$ cat src/rtl/imem_loader_pkg.sv
// Shared types and constants for the instruction-memory boot loader.
package imem_loader_pkg;

  // Loader sequencing: two header bytes, payload, trailing checksum byte.
  typedef enum logic [2:0] {
    IDLE,
    LEN_LO,
    LEN_HI,
    DATA,
    CHECK,
    DONE,
    ERR
  } loader_state_t;

  // Number of little-endian length bytes ahead of the payload.
  localparam int HDR_BYTES = 2;

  // Running checksum is a plain modulo-256 byte sum.
  localparam int CKSUM_WIDTH = 8;

endpackage

$ cat src/rtl/imem_loader.sv
// Boot-time loader: takes a length-prefixed, checksummed byte stream and
// writes the payload into instruction memory, holding the core in reset
// until a load finishes with a good checksum.
module imem_loader
  import imem_loader_pkg::*;
#(
  parameter int ADDRESS_WIDTH = 12,
  parameter int DATA_WIDTH    = 8,
  parameter int MAX_BYTES     = 4096
) (
  input  logic                     clk,
  input  logic                     rst_n,
  input  logic                     start,
  input  logic [DATA_WIDTH-1:0]    rx_data,
  input  logic                     rx_valid,
  output logic                     rx_ready,
  output logic                     mem_we,
  output logic [ADDRESS_WIDTH-1:0] mem_addr,
  output logic [DATA_WIDTH-1:0]    mem_wdata,
  output logic                     cpu_hold,
  output logic                     busy,
  output logic                     done,
  output logic                     error
);

  // One extra bit so a full 2**ADDRESS_WIDTH byte payload can be counted
  // without the counter wrapping back to zero.
  localparam int LEN_W = ADDRESS_WIDTH + 1;
  localparam int HDR_W = HDR_BYTES * DATA_WIDTH;

  loader_state_t          state;
  logic [DATA_WIDTH-1:0]  len_lo;
  logic [LEN_W-1:0]       length;
  logic [LEN_W-1:0]       counter;
  logic [CKSUM_WIDTH-1:0] checksum;

  logic                   xfer;
  logic [HDR_W-1:0]       hdr_len;
  logic                   hdr_bad;
  logic [CKSUM_WIDTH-1:0] cksum_next;
  logic                   last_byte;

  assign xfer       = rx_valid && rx_ready;
  assign hdr_len    = {rx_data, len_lo};
  assign hdr_bad    = (hdr_len == '0) || (hdr_len > HDR_W'(MAX_BYTES));
  assign cksum_next = checksum + CKSUM_WIDTH'(rx_data);
  assign last_byte  = (counter == (length - LEN_W'(1)));

  // The loader is willing to take a byte in any stream-consuming state,
  // regardless of whether the source is currently offering one.
  always_comb begin
    rx_ready = 1'b0;
    case (state)
      LEN_LO, LEN_HI, DATA, CHECK: rx_ready = 1'b1;
      default:                     rx_ready = 1'b0;
    endcase
  end

  // Main sequencer; every status output is registered and changes on the
  // same edge that enters the corresponding state.
  always_ff @(posedge clk or negedge rst_n) begin
    if (!rst_n) begin
      state     <= IDLE;
      len_lo    <= '0;
      length    <= '0;
      counter   <= '0;
      checksum  <= '0;
      mem_we    <= 1'b0;
      mem_addr  <= '0;
      mem_wdata <= '0;
      busy      <= 1'b0;
      done      <= 1'b0;
      error     <= 1'b0;
      cpu_hold  <= 1'b1;
    end else begin
      mem_we <= 1'b0;
      case (state)
        IDLE: begin
          if (start) begin
            state <= LEN_LO;
            busy  <= 1'b1;
          end
        end

        LEN_LO: begin
          if (xfer) begin
            len_lo <= rx_data;
            state  <= LEN_HI;
          end
        end

        LEN_HI: begin
          if (xfer) begin
            if (hdr_bad) begin
              state    <= ERR;
              busy     <= 1'b0;
              done     <= 1'b0;
              error    <= 1'b1;
              cpu_hold <= 1'b1;
            end else begin
              state    <= DATA;
              length   <= hdr_len[LEN_W-1:0];
              counter  <= '0;
              checksum <= '0;
            end
          end
        end

        DATA: begin
          if (xfer) begin
            mem_we    <= 1'b1;
            mem_addr  <= counter[ADDRESS_WIDTH-1:0];
            mem_wdata <= rx_data;
            checksum  <= cksum_next;
            counter   <= counter + LEN_W'(1);
            if (last_byte) begin
              state <= CHECK;
            end
          end
        end

        CHECK: begin
          if (xfer) begin
            busy <= 1'b0;
            if (cksum_next == '0) begin
              state    <= DONE;
              done     <= 1'b1;
              error    <= 1'b0;
              cpu_hold <= 1'b0;
            end else begin
              state    <= ERR;
              done     <= 1'b0;
              error    <= 1'b1;
              cpu_hold <= 1'b1;
            end
          end
        end

        DONE, ERR: begin
          if (start) begin
            state    <= LEN_LO;
            busy     <= 1'b1;
            done     <= 1'b0;
            error    <= 1'b0;
            cpu_hold <= 1'b1;
          end
        end

        default: begin
          state <= IDLE;
          busy  <= 1'b0;
        end
      endcase
    end
  end

endmodule

$ cat config.mk
export PLATFORM = ihp-sg13g2
export DESIGN_NAME = imem_loader
export DESIGN_NICKNAME = d
export VERILOG_FILES = /design/src/rtl/imem_loader_pkg.sv /design/src/rtl/imem_loader.sv
export SDC_FILE = /design/constraint.sdc
export NUM_CORES = 1
export LEC_CHECK = 0
export ABC_AREA = 1
export BUFFER_PORTS_ARGS = -buffer_cell sg13g2_buf_4
export CAP_MARGIN = 20
export CORE_MARGIN = 20
export CORE_UTILIZATION = 55
export CTS_CLUSTER_DIAMETER = 30
export DETAILED_ROUTE_END_ITERATION = 10
export PLACE_DENSITY_LB_ADDON = 0.3
export SETUP_SLACK_MARGIN = 0.15
export SYNTH_ARGS = -nofsm -noshare
export SYNTH_HDL_FRONTEND = slang
export SYNTH_SLANG_ARGS = --single-unit
$ cat constraint.sdc
create_clock -name clk -period 5.35 [get_ports clk]
set_input_delay 1.605 -clock clk [delete_from_list [all_inputs] [get_ports clk]]
set_output_delay 1.605 -clock clk [all_outputs]
set_load 0.01 [all_outputs]
; ---- After elaboration in Yosys (flattened, before gate mapping)
; Cells that the tools add are included.
[op_classes]
addsub = 3
magnitude_cmp = 1
n_eq_ne = 16
mux = 35
n_bitwise = 2
n_reduce_logical = 18
[op_table]
columns = operator, count
row1 = 2-to-1 mux 13 bit, 3
row2 = case mux 13 bit (2 select lines), 1
row3 = 2-to-1 mux 8 bit, 3
row4 = 2-to-1 mux 3 bit, 7
row5 = greater-than comparator 16 x 13 -> 1 bit (second input constant), 1
row6 = zero test 16 bit, 1
row7 = inequality test 2 bit (second input constant), 8
row8 = case mux 8 bit (2 select lines), 1
row9 = case mux 3 bit (5 select lines), 1
row10 = 2-to-1 mux 1 bit, 14
row11 = adder 13 x 1 -> 13 bit (second input constant), 1
row12 = == test 13 bit, 1
row13 = subtractor 13 x 1 -> 13 bit (second input constant), 1
row14 = AND reduction 5 bit, 2
row15 = == test 3 bit (second input constant), 3
row16 = case mux 1 bit (3 select lines), 3
row17 = adder 8 bit, 1
row18 = zero test 8 bit, 1
row19 = == test 3 x 2 -> 1 bit (second input constant), 2
row20 = AND reduction 6 bit, 1
row21 = case mux 1 bit (4 select lines), 1
row22 = AND reduction 2 bit, 2
row23 = AND reduction 4 bit, 1
row24 = OR reduction 2 bit, 2
row25 = 12 further kinds, 13
[totals]
register_bits = 70
in_bits = 12
elab_cells = 87

; ---- Longest topological paths before layout
; Gate-level depths: netlist of the first run.
[logic_depth]
word_depth = 6
ltp_mapped = 18
depth_no_buf = 18

; ---- Worst setup path after synthesis of the first run
; Ideal clock, no wire load.
[synth_path]
kind = input-to-reg
startpoint = input rx_data[3]
endpoint = register counter[2]
setup_ns = 0.123
t_arrival_ns = 2.666
required_ns = 5.227
slack_ns = 2.560
path_stages = 10
n_path_buf = 1
cell_sequence = nor4_1 -> nand3_1 -> xnor2_1 -> nand4_1 -> nand2_1 -> nand2_1 -> inv_1 -> buf_1 -> nand3_1 -> a21oi_1
[synth_between]
elab_chain_cells = 4
elab_cells_between_ends = 5
cone_classes = order compare (1) / eq/ne (1) / reduce/logical (3)
[synth_lines]
columns = item, line_no
row1 = start: declaration, imem_loader.sv:14  ; input logic [DATA_WIDTH-1:0] rx_data,
row2 = greater-than comparator 16 x 13 -> 1 bit or zero test 16 bit (tied branches), imem_loader.sv:45  ; assign hdr_bad = (hdr_len == '0) || (hdr_len > HDR_W'(MAX_BYTES));
row3 = logical OR 1 bit *, imem_loader.sv:45
row4 = inequality test 2 bit (no line) *, -
row5 = AND reduction 4 bit (no line) *, -
row6 = end signal: assignment, imem_loader.sv:115  ; counter <= counter + LEN_W'(1);
row7 = end: declaration, imem_loader.sv:34  ; logic [LEN_W-1:0] counter;
; Mark *: on every way between the ends. The rest lies on a longest branch, timed or not.
; A chain may end at the register's enable or synchronous reset.

; ---- Worst setup path after layout of the first run
; Ends and elaborated chain as after synthesis.

==> results of run 1 <==
-- flip-flops by register name, summed over array words and instances (netlist names) --
name,cells
state,3
mem_wdata,8
mem_we,1
error,1
len_lo,8
done,1
busy,1
counter,13
mem_addr,12
length,13
cpu_hold,1
checksum,8
-- metal layers --
| metal | vias to the layer above | wire, um | part of all wire (%) |
|---|---|---|---|
| Metal2 | 1262 | 6030 | 56 |
| Metal5 | - | 0 | 0 |
| Metal1 | 1574 | - | - |
| Metal3 | 61 | 4570 | 42 |
| Metal4 | 0 | 257 | 2.4 |
-- cells by family (layout without fill, tap and decap cells) --
group / count (synthesis) / in the layout / share of synthesized area, %
and+or+nand+nor: 174 / 174 / 21.9
AOI/OAI and AO/OA: 77 / 77 / 10.9
buffers and inverters: 71 / 149 / 6.25
DFF: 70 / 70 / 53.2
xor gates and xnor gates: 28 / 28 / 6.31
muxes: 5 / 5 / 1.44
-- placed cells by master, fill, tap and decap left out, types with 5 or more instances in the layout --
cell	Yosys	layout
nand2_1	99	99
inv_1	62	72
dfrbpq_1	70	70
o21ai_1	52	52
buf_4	0	38
nor2_1	30	30
a21oi_1	23	23
buf_1	8	22
xnor2_1	17	17
buf_8	0	16
xor2_1	11	11
nand3_1	9	9
nor3_1	6	6
nand4_1	6	6
nand2b_1	5	5
-- power by group --
part           switching, mW  internal (mW)  total (mW)
Combinational          0.285          0.251       0.536
Sequential            0.0941          0.990        1.08
Clock                  0.143          0.231       0.374
Total                  0.522           1.47        1.99
-- synth_stat cells (all sizes together) --
master | n | area share, %
xnor2 | 17 | 3.8
a22oi | 1 | 0.17
nor2b | 4 | 0.56
nor2 | 33 | 3.9
xor2 | 11 | 2.5
nand2b | 6 | 0.93
nand3 | 9 | 1.3
nand2 | 100 | 11
nand3b | 3 | 0.59
a21oi | 23 | 3.2
o21ai | 52 | 7.3
nand4 | 6 | 1.0
buf | 8 | 0.90
a21o | 1 | 0.20
inv | 63 | 5.4
nor3 | 9 | 1.6
nor4 | 4 | 0.68
dfrbpq | 70 | 53
mux2 | 5 | 1.4
-- how the worst min path moves through the flow --
stage	slack (ps)	endpoint
2_1_floorplan	270	counter[5]$_DFFE_PN0P_
3_3_place_gp	280	mem_addr[10]$_DFFE_PN0P_
3_5_place_dp	280	mem_addr[6]$_DFFE_PN0P_
4_1_cts	290	mem_addr[6]$_DFFE_PN0P_
5_1_grt	300	mem_addr[6]$_DFFE_PN0P_
6_report	290	mem_addr[6]$_DFFE_PN0P_
-- stage by stage --
step | instance area [um2] | setup WS (ps)
floorplan | 6440 | 2560
global placement | 7080 | 2120
detailed placement | 7080 | 2070
CTS | 7530 | 2380
global route | 7530 | 2180
finish | 7530 | 2350
-- worst max-delay path, stage by stage --
cell	delay (ps)
buf_4	70
nor4_1	200
nand3_1	150
xnor2_1	110
nand4_1	150
nand2_1	80
nand2_1	210
inv_1	230
buf_1	210
nand2_1	110
nand2_1	50
a21oi_1	30
-- cell type report --
cell class | count | area (um2) | share of cell area, %
repair buffers | 59 | 697 | 9.26
flip-flops and latches | 70 | 3430 | 45.6
inverters | 63 | 345 | 4.58
multi-input cells | 284 | 2610 | 34.7
clock inverters | 10 | 54.4 | 0.723
clock buffers | 17 | 392 | 5.21
==> out/results.txt, run 1 <==
DP HPWL -> 8.55 mm
syn avg cell area -> 15.2 um2
final-stage net count -> 507
Hold Path Class -> flip-flop to flip-flop
Setup Crit Path Kind -> primary input to flip-flop
RR Endpoint -> counter[2]$_DFFE_PN0P_
post-layout min period -> 3000 ps
drt via density -> 5.76
GRT Max-Usage Layer -> Metal2
fraction of layout cells with a size suffix above 1 -> 12.7%
Post-Layout Cell Count -> 503
RSZ-0062 raised after global routing -> false
CP endpoint kind -> flip-flop
num rows -> 27
Max H-tree Level -> 4
Worst Hold Depth -> 2
Util after Layout -> 68.3%
endpoints failing setup -> 0
max_slew headroom -> 89.3%
pwr/cell area -> 265 nW/um2
Pre-antenna DRT Iters -> 4
vias in the first global route -> 2963
Arr. time, crit path -> 3210 ps
ANT nets after route -> 0
violated checks -> fanout limit
Starting Density -> 58.5%
max-fanout violation count -> 1
initial antenna violation count -> 0
die area -> 22000 um2
CP Capture Point -> counter[2]$_DFFE_PN0P_
clock transition at the registers of the reported paths -> 30 ps
final hold violation count -> 0
CTS tree -> done
run status -> finished, violations left
Area Growth Syn to Fin -> 16.8%
Worst Max-Slew Pin Slew -> 269 ps
WHS -> 289 ps
die width -> 148 um
Max IR drop VDD -> 3.62 mV
Final Skew -> 4.97 ps
Fin Setup TNS -> 0 ps
drt total wl -> 10.9 mm
Final Cycle Share -> 56.0%
total grt overflow -> 0
Metal3 GRT Util -> 11.1%
routed wire length per instance -> 21.6 um
register area share after synthesis -> 53.2%
IO Port Bufs -> 37
Max-Cap Viols -> 0
Leak -> 261 nW
crit-path max FO -> 8
Sink Count -> 70
Worst Path Required -> 5560 ps
syn_nets -> 437
Resize count post-CTS -> 0
Yosys warning total -> 1
mapped cell area -> 6440 um2
largest net degree at the start of global routing -> 17
CORE AREA -> 11000 um2
die height -> 148 um
fmax -> 334 MHz
Worst Setup Start Kind -> primary input
setup bufs post-CTS -> 0
Skew-Pair Late Insertion Delay -> 340 ps
grt Metal2 use -> 18.8%
number of buffers created by CTS -> 17
Post-CTS Hold Buffers -> 0
ANT cells -> 0
crit path launch -> rx_data[3]
worst r2r path cells -> 11
GP Congestion -> 0.488
Hold Startpoint -> mem_addr[6]$_DFFE_PN0P_
vias -> 2897
gr usage total -> 7.24%
worst r2r src -> len_lo[7]$_DFFE_PN0P_
Post-route DRC -> 0
R2R setup slack -> 3520 ps
DP Cell Count -> 476
Design Power -> 1.99 mW
FF+latch count, synth -> 70
CTS root buffer -> buf_4
Clock Path Buffers -> 2
global-route wire length before repair -> 17.9 mm
drt initial violations -> 184
Metal4 usage -> 0%
Netlist cell types -> 25
filler instances -> 550
Synth Instances -> 425
final max-slew violation count -> 0
number of I/O pins -> 38
Well-Tap Cells -> 0
No activity file was read; power rests on OpenSTA's default activity.
==> run 2: changes to the inputs <==
- ABC_AREA: 1 -> 0
- clock period: 5.35 -> 3 ns (I/O delays scaled with it)
==> out/results.txt, run 2 <==
global-route wire length before repair -> 19.4 mm (+8.3%)
drt initial violations -> 172 (-6.5%)
max-fanout violation count -> 1 (unchanged)
Clock Path Buffers -> 2 (unchanged)
Fin Setup TNS -> 0 ps (unchanged)
Top Registers -> counter x13, length x13, mem_addr x12
DP HPWL -> 9.26 mm (+8.3%)
Post-CTS Hold Buffers -> 0 (unchanged)
Worst Setup Start Kind -> primary input
Final Cycle Share -> 76.4%
Setup Crit Path Kind -> primary input to flip-flop
Well-Tap Cells -> 0 (unchanged)
initial antenna violation count -> 0 (unchanged)
Max IR drop VDD -> 6.08 mV (+68%)
RSZ-0062 raised after global routing -> false
Max-Cap Viols -> 0 (unchanged)
IO Port Bufs -> 37 (unchanged)
clock transition at the registers of the reported paths -> 30 ps (about the same)
commonest cells in the netlist -> dfrbpq_1, o21ai_1, nand2_1
placed cell areas -> 7690 um2 (+8.5%)
CP max stage cell -> o21ai_1
die width -> 157 um (+5.6%)
RR Endpoint -> state[0]$_DFFE_PN0P_
Starting Density -> 56.7% (-1.8 points)
setup bufs post-CTS -> 0 (unchanged)
most common cell after layout, fill and taps aside -> dfrbpq_1
vias -> 3008 (+3.8%)
Final Instance Area -> 8130 um2 (+8.0%)
leading area contributor after synthesis -> dfrbpq_1
fmax -> 437 MHz
drt via density -> 6.11 (+6.2%)
hold endpoint -> mem_wdata[1]$_DFFE_PN0P_
vias in the first global route -> 3059 (+3.2%)
violated checks -> fanout limit
Resize count post-CTS -> 0 (unchanged)
Hold Startpoint -> mem_wdata[1]$_DFFE_PN0P_
Hold Path Class -> flip-flop to flip-flop
crit-path max FO -> 7 (-1)
Worst Hold Depth -> 2 (unchanged)
die area -> 24500 um2 (+11%)
ANT cells -> 0 (unchanged)
Max H-tree Level -> 4 (unchanged)
Post-route DRC -> 0 (unchanged)
post-layout min period -> 2290 ps
drt total wl -> 11.8 mm (+9.1%)
final max-slew violation count -> 0 (unchanged)
CP most frequent cell -> o21ai_1
Sink Count -> 70 (unchanged)
die height -> 157 um (+5.6%)
CP endpoint kind -> flip-flop
Worst Path Required -> 3210 ps (-2350 ps)
number of I/O pins -> 38 (unchanged)
synth top area cells -> dfrbpq_1, mux2_1, o21ai_1, nand2_1, nor2_1
CTS tree -> done
R2R setup slack -> 1190 ps (-2330 ps)
FF+latch count, synth -> 70 (unchanged)
fraction of layout cells with a size suffix above 1 -> 12.6% (-0.12 points)
CP peak stage delay -> 330 ps (+100 ps)
GP Congestion -> 0.489 (+0.20%)
gr usage total -> 6.91% (-0.33 points)
Worst Max-Slew Pin Slew -> 367 ps (+98.6 ps)
run status -> finished, violations left
Skew-Pair Late Insertion Delay -> 330 ps (about the same)
syn_nets -> 450 (+3.0%)
routed wire length per instance -> 24.1 um (+12%)
post-synth top area share -> 45.9% (-7.3 points)
top-count cell post-synth -> dfrbpq_1
Cell Chain, Critical Path -> buf_4 -> buf_1 -> a21oi_1 -> a221oi_1 -> o21ai_1 -> o21ai_1 -> or4_1 -> nand4_1 -> and2_2 -> a21o_1
Yosys warning total -> 1 (unchanged)
Final Skew -> 1.96 ps (-3.01 ps)
CORE AREA -> 13200 um2 (+20%)
Synth Instances -> 438 (+3.1%)
worst r2r path cells -> 8 (-3)
Arr. time, crit path -> 2510 ps (-700 ps)
Area Growth Syn to Fin -> 8.92%
register area share after synthesis -> 45.9% (-7.3 points)
number of buffers created by CTS -> 17 (unchanged)
final hold violation count -> 0 (unchanged)
top_reg_cell synth -> dfrbpq_1
final-stage net count -> 496 (-2.2%)
syn avg cell area -> 17.0 um2 (+12%)
Buf/Inv on CP -> 2 (-1)
total grt overflow -> 0 (unchanged)
Leak -> 367 nW (+41%)
commonest non-fill, non-tap cells in the layout -> dfrbpq_1, o21ai_1, nand2_1
max_slew headroom -> 85.4% (-3.9 points)
Netlist cell types -> 35 (+40%)
endpoints failing setup -> 0 (unchanged)
Crit path depth -> 10 (-2)
ANT nets after route -> 0 (unchanged)
num rows -> 30 (+11%)
mapped cell area -> 7470 um2 (+16%)
worst r2r src -> checksum[1]$_DFFE_PN0P_
pwr/cell area -> 461 nW/um2 (+74%)
Crit path max-delay family -> compound AO/OA/AOI/OAI gates
largest net degree at the start of global routing -> 17 (unchanged)
CTS root buffer -> buf_4
Pre-antenna DRT Iters -> 4 (unchanged)
[run 2: worst max path at each step]
stage                     startpoint                   end
final                     rx_data[2]  state[0]$_DFFE_PN0P_
after detailed placement  rx_data[2]  state[0]$_DFFE_PN0P_
after CTS                 rx_data[2]  state[0]$_DFFE_PN0P_
after floorplan           rx_data[2]  state[0]$_DFFE_PN0P_
after global routing      rx_data[2]  state[1]$_DFFE_PN0P_
after global placement    rx_data[2]  state[0]$_DFFE_PN0P_
[run 2: tightest hold or removal path, stage by stage, from the launching register on]
cell,delay [ps]
dfrbpq_1,180
nand2_1,40
o21ai_1,40
[run 2: final cells by class]
type	instances	area, um2
inverter	21	116
clock inverter	10	54.4
clock buffer	17	392
timing repair buffer	67	757
sequential	70	3430
fill	668	5040
multi-input combinational	307	3380
[run 2: logic make-up after synthesis]
group                     count (synthesis)  synth area share (%)
muxes                                    41                  10.3
DFF                                      70                  45.9
buffers and inverters                    61                  8.75
xor gates and xnor gates                 31                  6.03
AOI/OAI and AO/OA                        77                  10.2
and+or+nand+nor                         158                  18.8
[run 2: through the flow]
step | util, % | hold WS (ps) | power [mW] | std cells | setup slack [ps]
5_1_grt | 61.7 | 323 | 3.96 | 492 | 527
6_report | 61.7 | 292 | 3.75 | 492 | 709
3_5_place_dp | 58.3 | 287 | 3.09 | 465 | 376
3_3_place_gp | 58.3 | 276 | 3.05 | 465 | 457
4_1_cts | 61.7 | 296 | 3.77 | 492 | 719
2_1_floorplan | - | 272 | 2.84 | 438 | 817
[run 2: routing by layer]
layer	wire (um)	part of all wire (%)	up-vias	track usage, %
Metal1	-	-	1649	-
Metal2	6860	58	1328	18.5
Metal3	4870	41	31	10.2
Metal4	107	0.90	0	0
Metal5	0	0	-	0
[run 2: power breakdown]
group | switching, mW | internal [mW]
clock network | 0.256 | 0.411
registers | 0.212 | 1.72
logic | 0.553 | 0.597
total | 1.02 | 2.72
==> run 3: changes to the inputs <==
- clock period: 3 -> 2.4 ns (I/O delays scaled with it)
==> out/results.txt, run 3 (synthesis gave the netlist of run 2 again) <==
run status -> finished, violations left
violated checks -> fanout limit
final hold violation count -> 0 (unchanged)
Post-CTS Hold Buffers -> 0 (unchanged)
Pre-antenna DRT Iters -> 6 (+2)
CTS root buffer -> buf_4
Final Skew -> 6.44 ps (+4.48 ps)
die height -> 157 um (unchanged)
GP Congestion -> 0.495 (+1.2%)
CP endpoint kind -> flip-flop
drt initial violations -> 202 (+17%)
Metal3 wire len -> 5.07 mm (+4.1%)
Sink Count -> 70 (unchanged)
die area -> 24500 um2 (unchanged)
number of I/O pins -> 38 (unchanged)
ANT cells -> 0 (unchanged)
number of buffers created by CTS -> 17 (unchanged)
most common cell after layout, fill and taps aside -> dfrbpq_1
Max IR drop VDD -> 7.82 mV (+29%)
Max-Cap Viols -> 0 (unchanged)
setup bufs post-CTS -> 0 (unchanged)
num rows -> 30 (unchanged)
routed wire length per instance -> 24.1 um (about the same)
max_slew headroom -> 82.8% (-2.6 points)
Leak -> 362 nW (-1.5%)
RSZ-0062 raised after global routing -> false
Final Cycle Share -> 77.2%
commonest non-fill, non-tap cells in the layout -> dfrbpq_1, o21ai_1, nand2_1
initial antenna violation count -> 0 (unchanged)
clock transition at the registers of the reported paths -> 30 ps (about the same)
Skew-Pair Late Insertion Delay -> 340 ps (about the same)
Top Registers -> counter x13, length x13, mem_addr x12
drt via density -> 6.25 (+2.2%)
Arr. time, crit path -> 2070 ps (-440 ps)
placed cell areas -> 7750 um2 (+0.85%)
fraction of layout cells with a size suffix above 1 -> 12.4% (-0.23 points)
pwr/cell area -> 576 nW/um2 (+25%)
CTS tree -> done
fmax -> 540 MHz
post-layout min period -> 1850 ps
Hold Path Class -> flip-flop to flip-flop
Design Power -> 4.72 mW (+26%)
Clock Path Buffers -> 2 (unchanged)
Well-Tap Cells -> 0 (unchanged)
max-fanout violation count -> 1 (unchanged)
drt total wl -> 12.1 mm (+1.9%)
ANT nets after route -> 0 (unchanged)
DP HPWL -> 9.29 mm (+0.24%)
R2R setup slack -> 550 ps (-640 ps)
Max H-tree Level -> 4 (unchanged)
die width -> 157 um (unchanged)
IO Port Bufs -> 37 (unchanged)
vias -> 3129 (+4.0%)
Starting Density -> 56.7% (unchanged)
Area Growth Syn to Fin -> 9.79%
total grt overflow -> 0 (unchanged)
Worst Max-Slew Pin Slew -> 431 ps (+64.2 ps)
Util after Layout -> 62.2% (+0.50 points)
global-route wire length before repair -> 19.7 mm (+1.6%)
Setup Crit Path Kind -> primary input to flip-flop
Final Instance Area -> 8200 um2 (+0.80%)
Resize count post-CTS -> 0 (unchanged)
DRT Metal2 WL -> 6.75 mm (-1.6%)
Post-route DRC -> 0 (unchanged)
Worst Path Required -> 2610 ps (-600 ps)
final max-slew violation count -> 0 (unchanged)
endpoints failing setup -> 0 (unchanged)
largest net degree at the start of global routing -> 17 (unchanged)
gr usage total -> 7.09% (+0.18 points)
Fin Setup TNS -> 0 ps (unchanged)
CORE AREA -> 13200 um2 (unchanged)
vias in the first global route -> 3150 (+3.0%)
final-stage net count -> 505 (+1.8%)
Worst Setup Start Kind -> primary input
routed wl Metal4 -> 245 um (+130%)
crit-path max FO -> 6 (-1)
run 3: path summary, 6_finish.rpt:
kind / cells after the start / to / startpoint
min in group asynchronous: 1 / state[0]$_DFFE_PN0P_ / rst_n
max: 11 / checksum[7]$_DFFE_PN0P_ / rx_data[2]
min reg2reg: 2 / mem_addr[2]$_DFFE_PN0P_ / mem_addr[2]$_DFFE_PN0P_
max reg2reg: 8 / state[0]$_DFFE_PN0P_ / length[1]$_DFFE_PN0P_
max in group asynchronous: 3 / len_lo[4]$_DFFE_PN0P_ / rst_n
min: 2 / mem_addr[2]$_DFFE_PN0P_ / mem_addr[2]$_DFFE_PN0P_
run 3: stage by stage:
step | setup WS (ps) | std cells | hold slack (ps)
floorplan | 397 | 438 | 272
global placement | 293 | 474 | 276
detailed placement | 239 | 474 | 281
CTS | 541 | 501 | 290
global route | 423 | 501 | 306
finish | 546 | 501 | 285
run 3: layer usage:
metal,vias up,GRT usage [%],share of wire [%]
Metal5,-,0,0
Metal4,0,0.0380,2.0
Metal3,56,10.5,42
Metal2,1406,18.8,56
Metal1,1667,-,-
run 3: critical path, cell delays in order:
cell	delay (ps)
buf_4	80
buf_1	120
nor2_1	60
a221oi_1	150
o21ai_1	150
o21ai_1	220
buf_1	150
a21oi_1	80
nor2_1	130
nand4_1	140
nand4_1	70
run 3: layout make-up:
cell class	count	area, um2
Clock buffer	17	392
Clock inverter	10	54.4
Timing Repair Buffer	76	822
Multi-Input combinational cell	307	3380
Inverter	21	116
Fill cell	669	4980
Sequential cell	70	3430
run 3: power breakdown:
part	internal (mW)	switching [mW]
clock	0.515	0.332
sequential	2.15	0.275
combinational	0.757	0.695
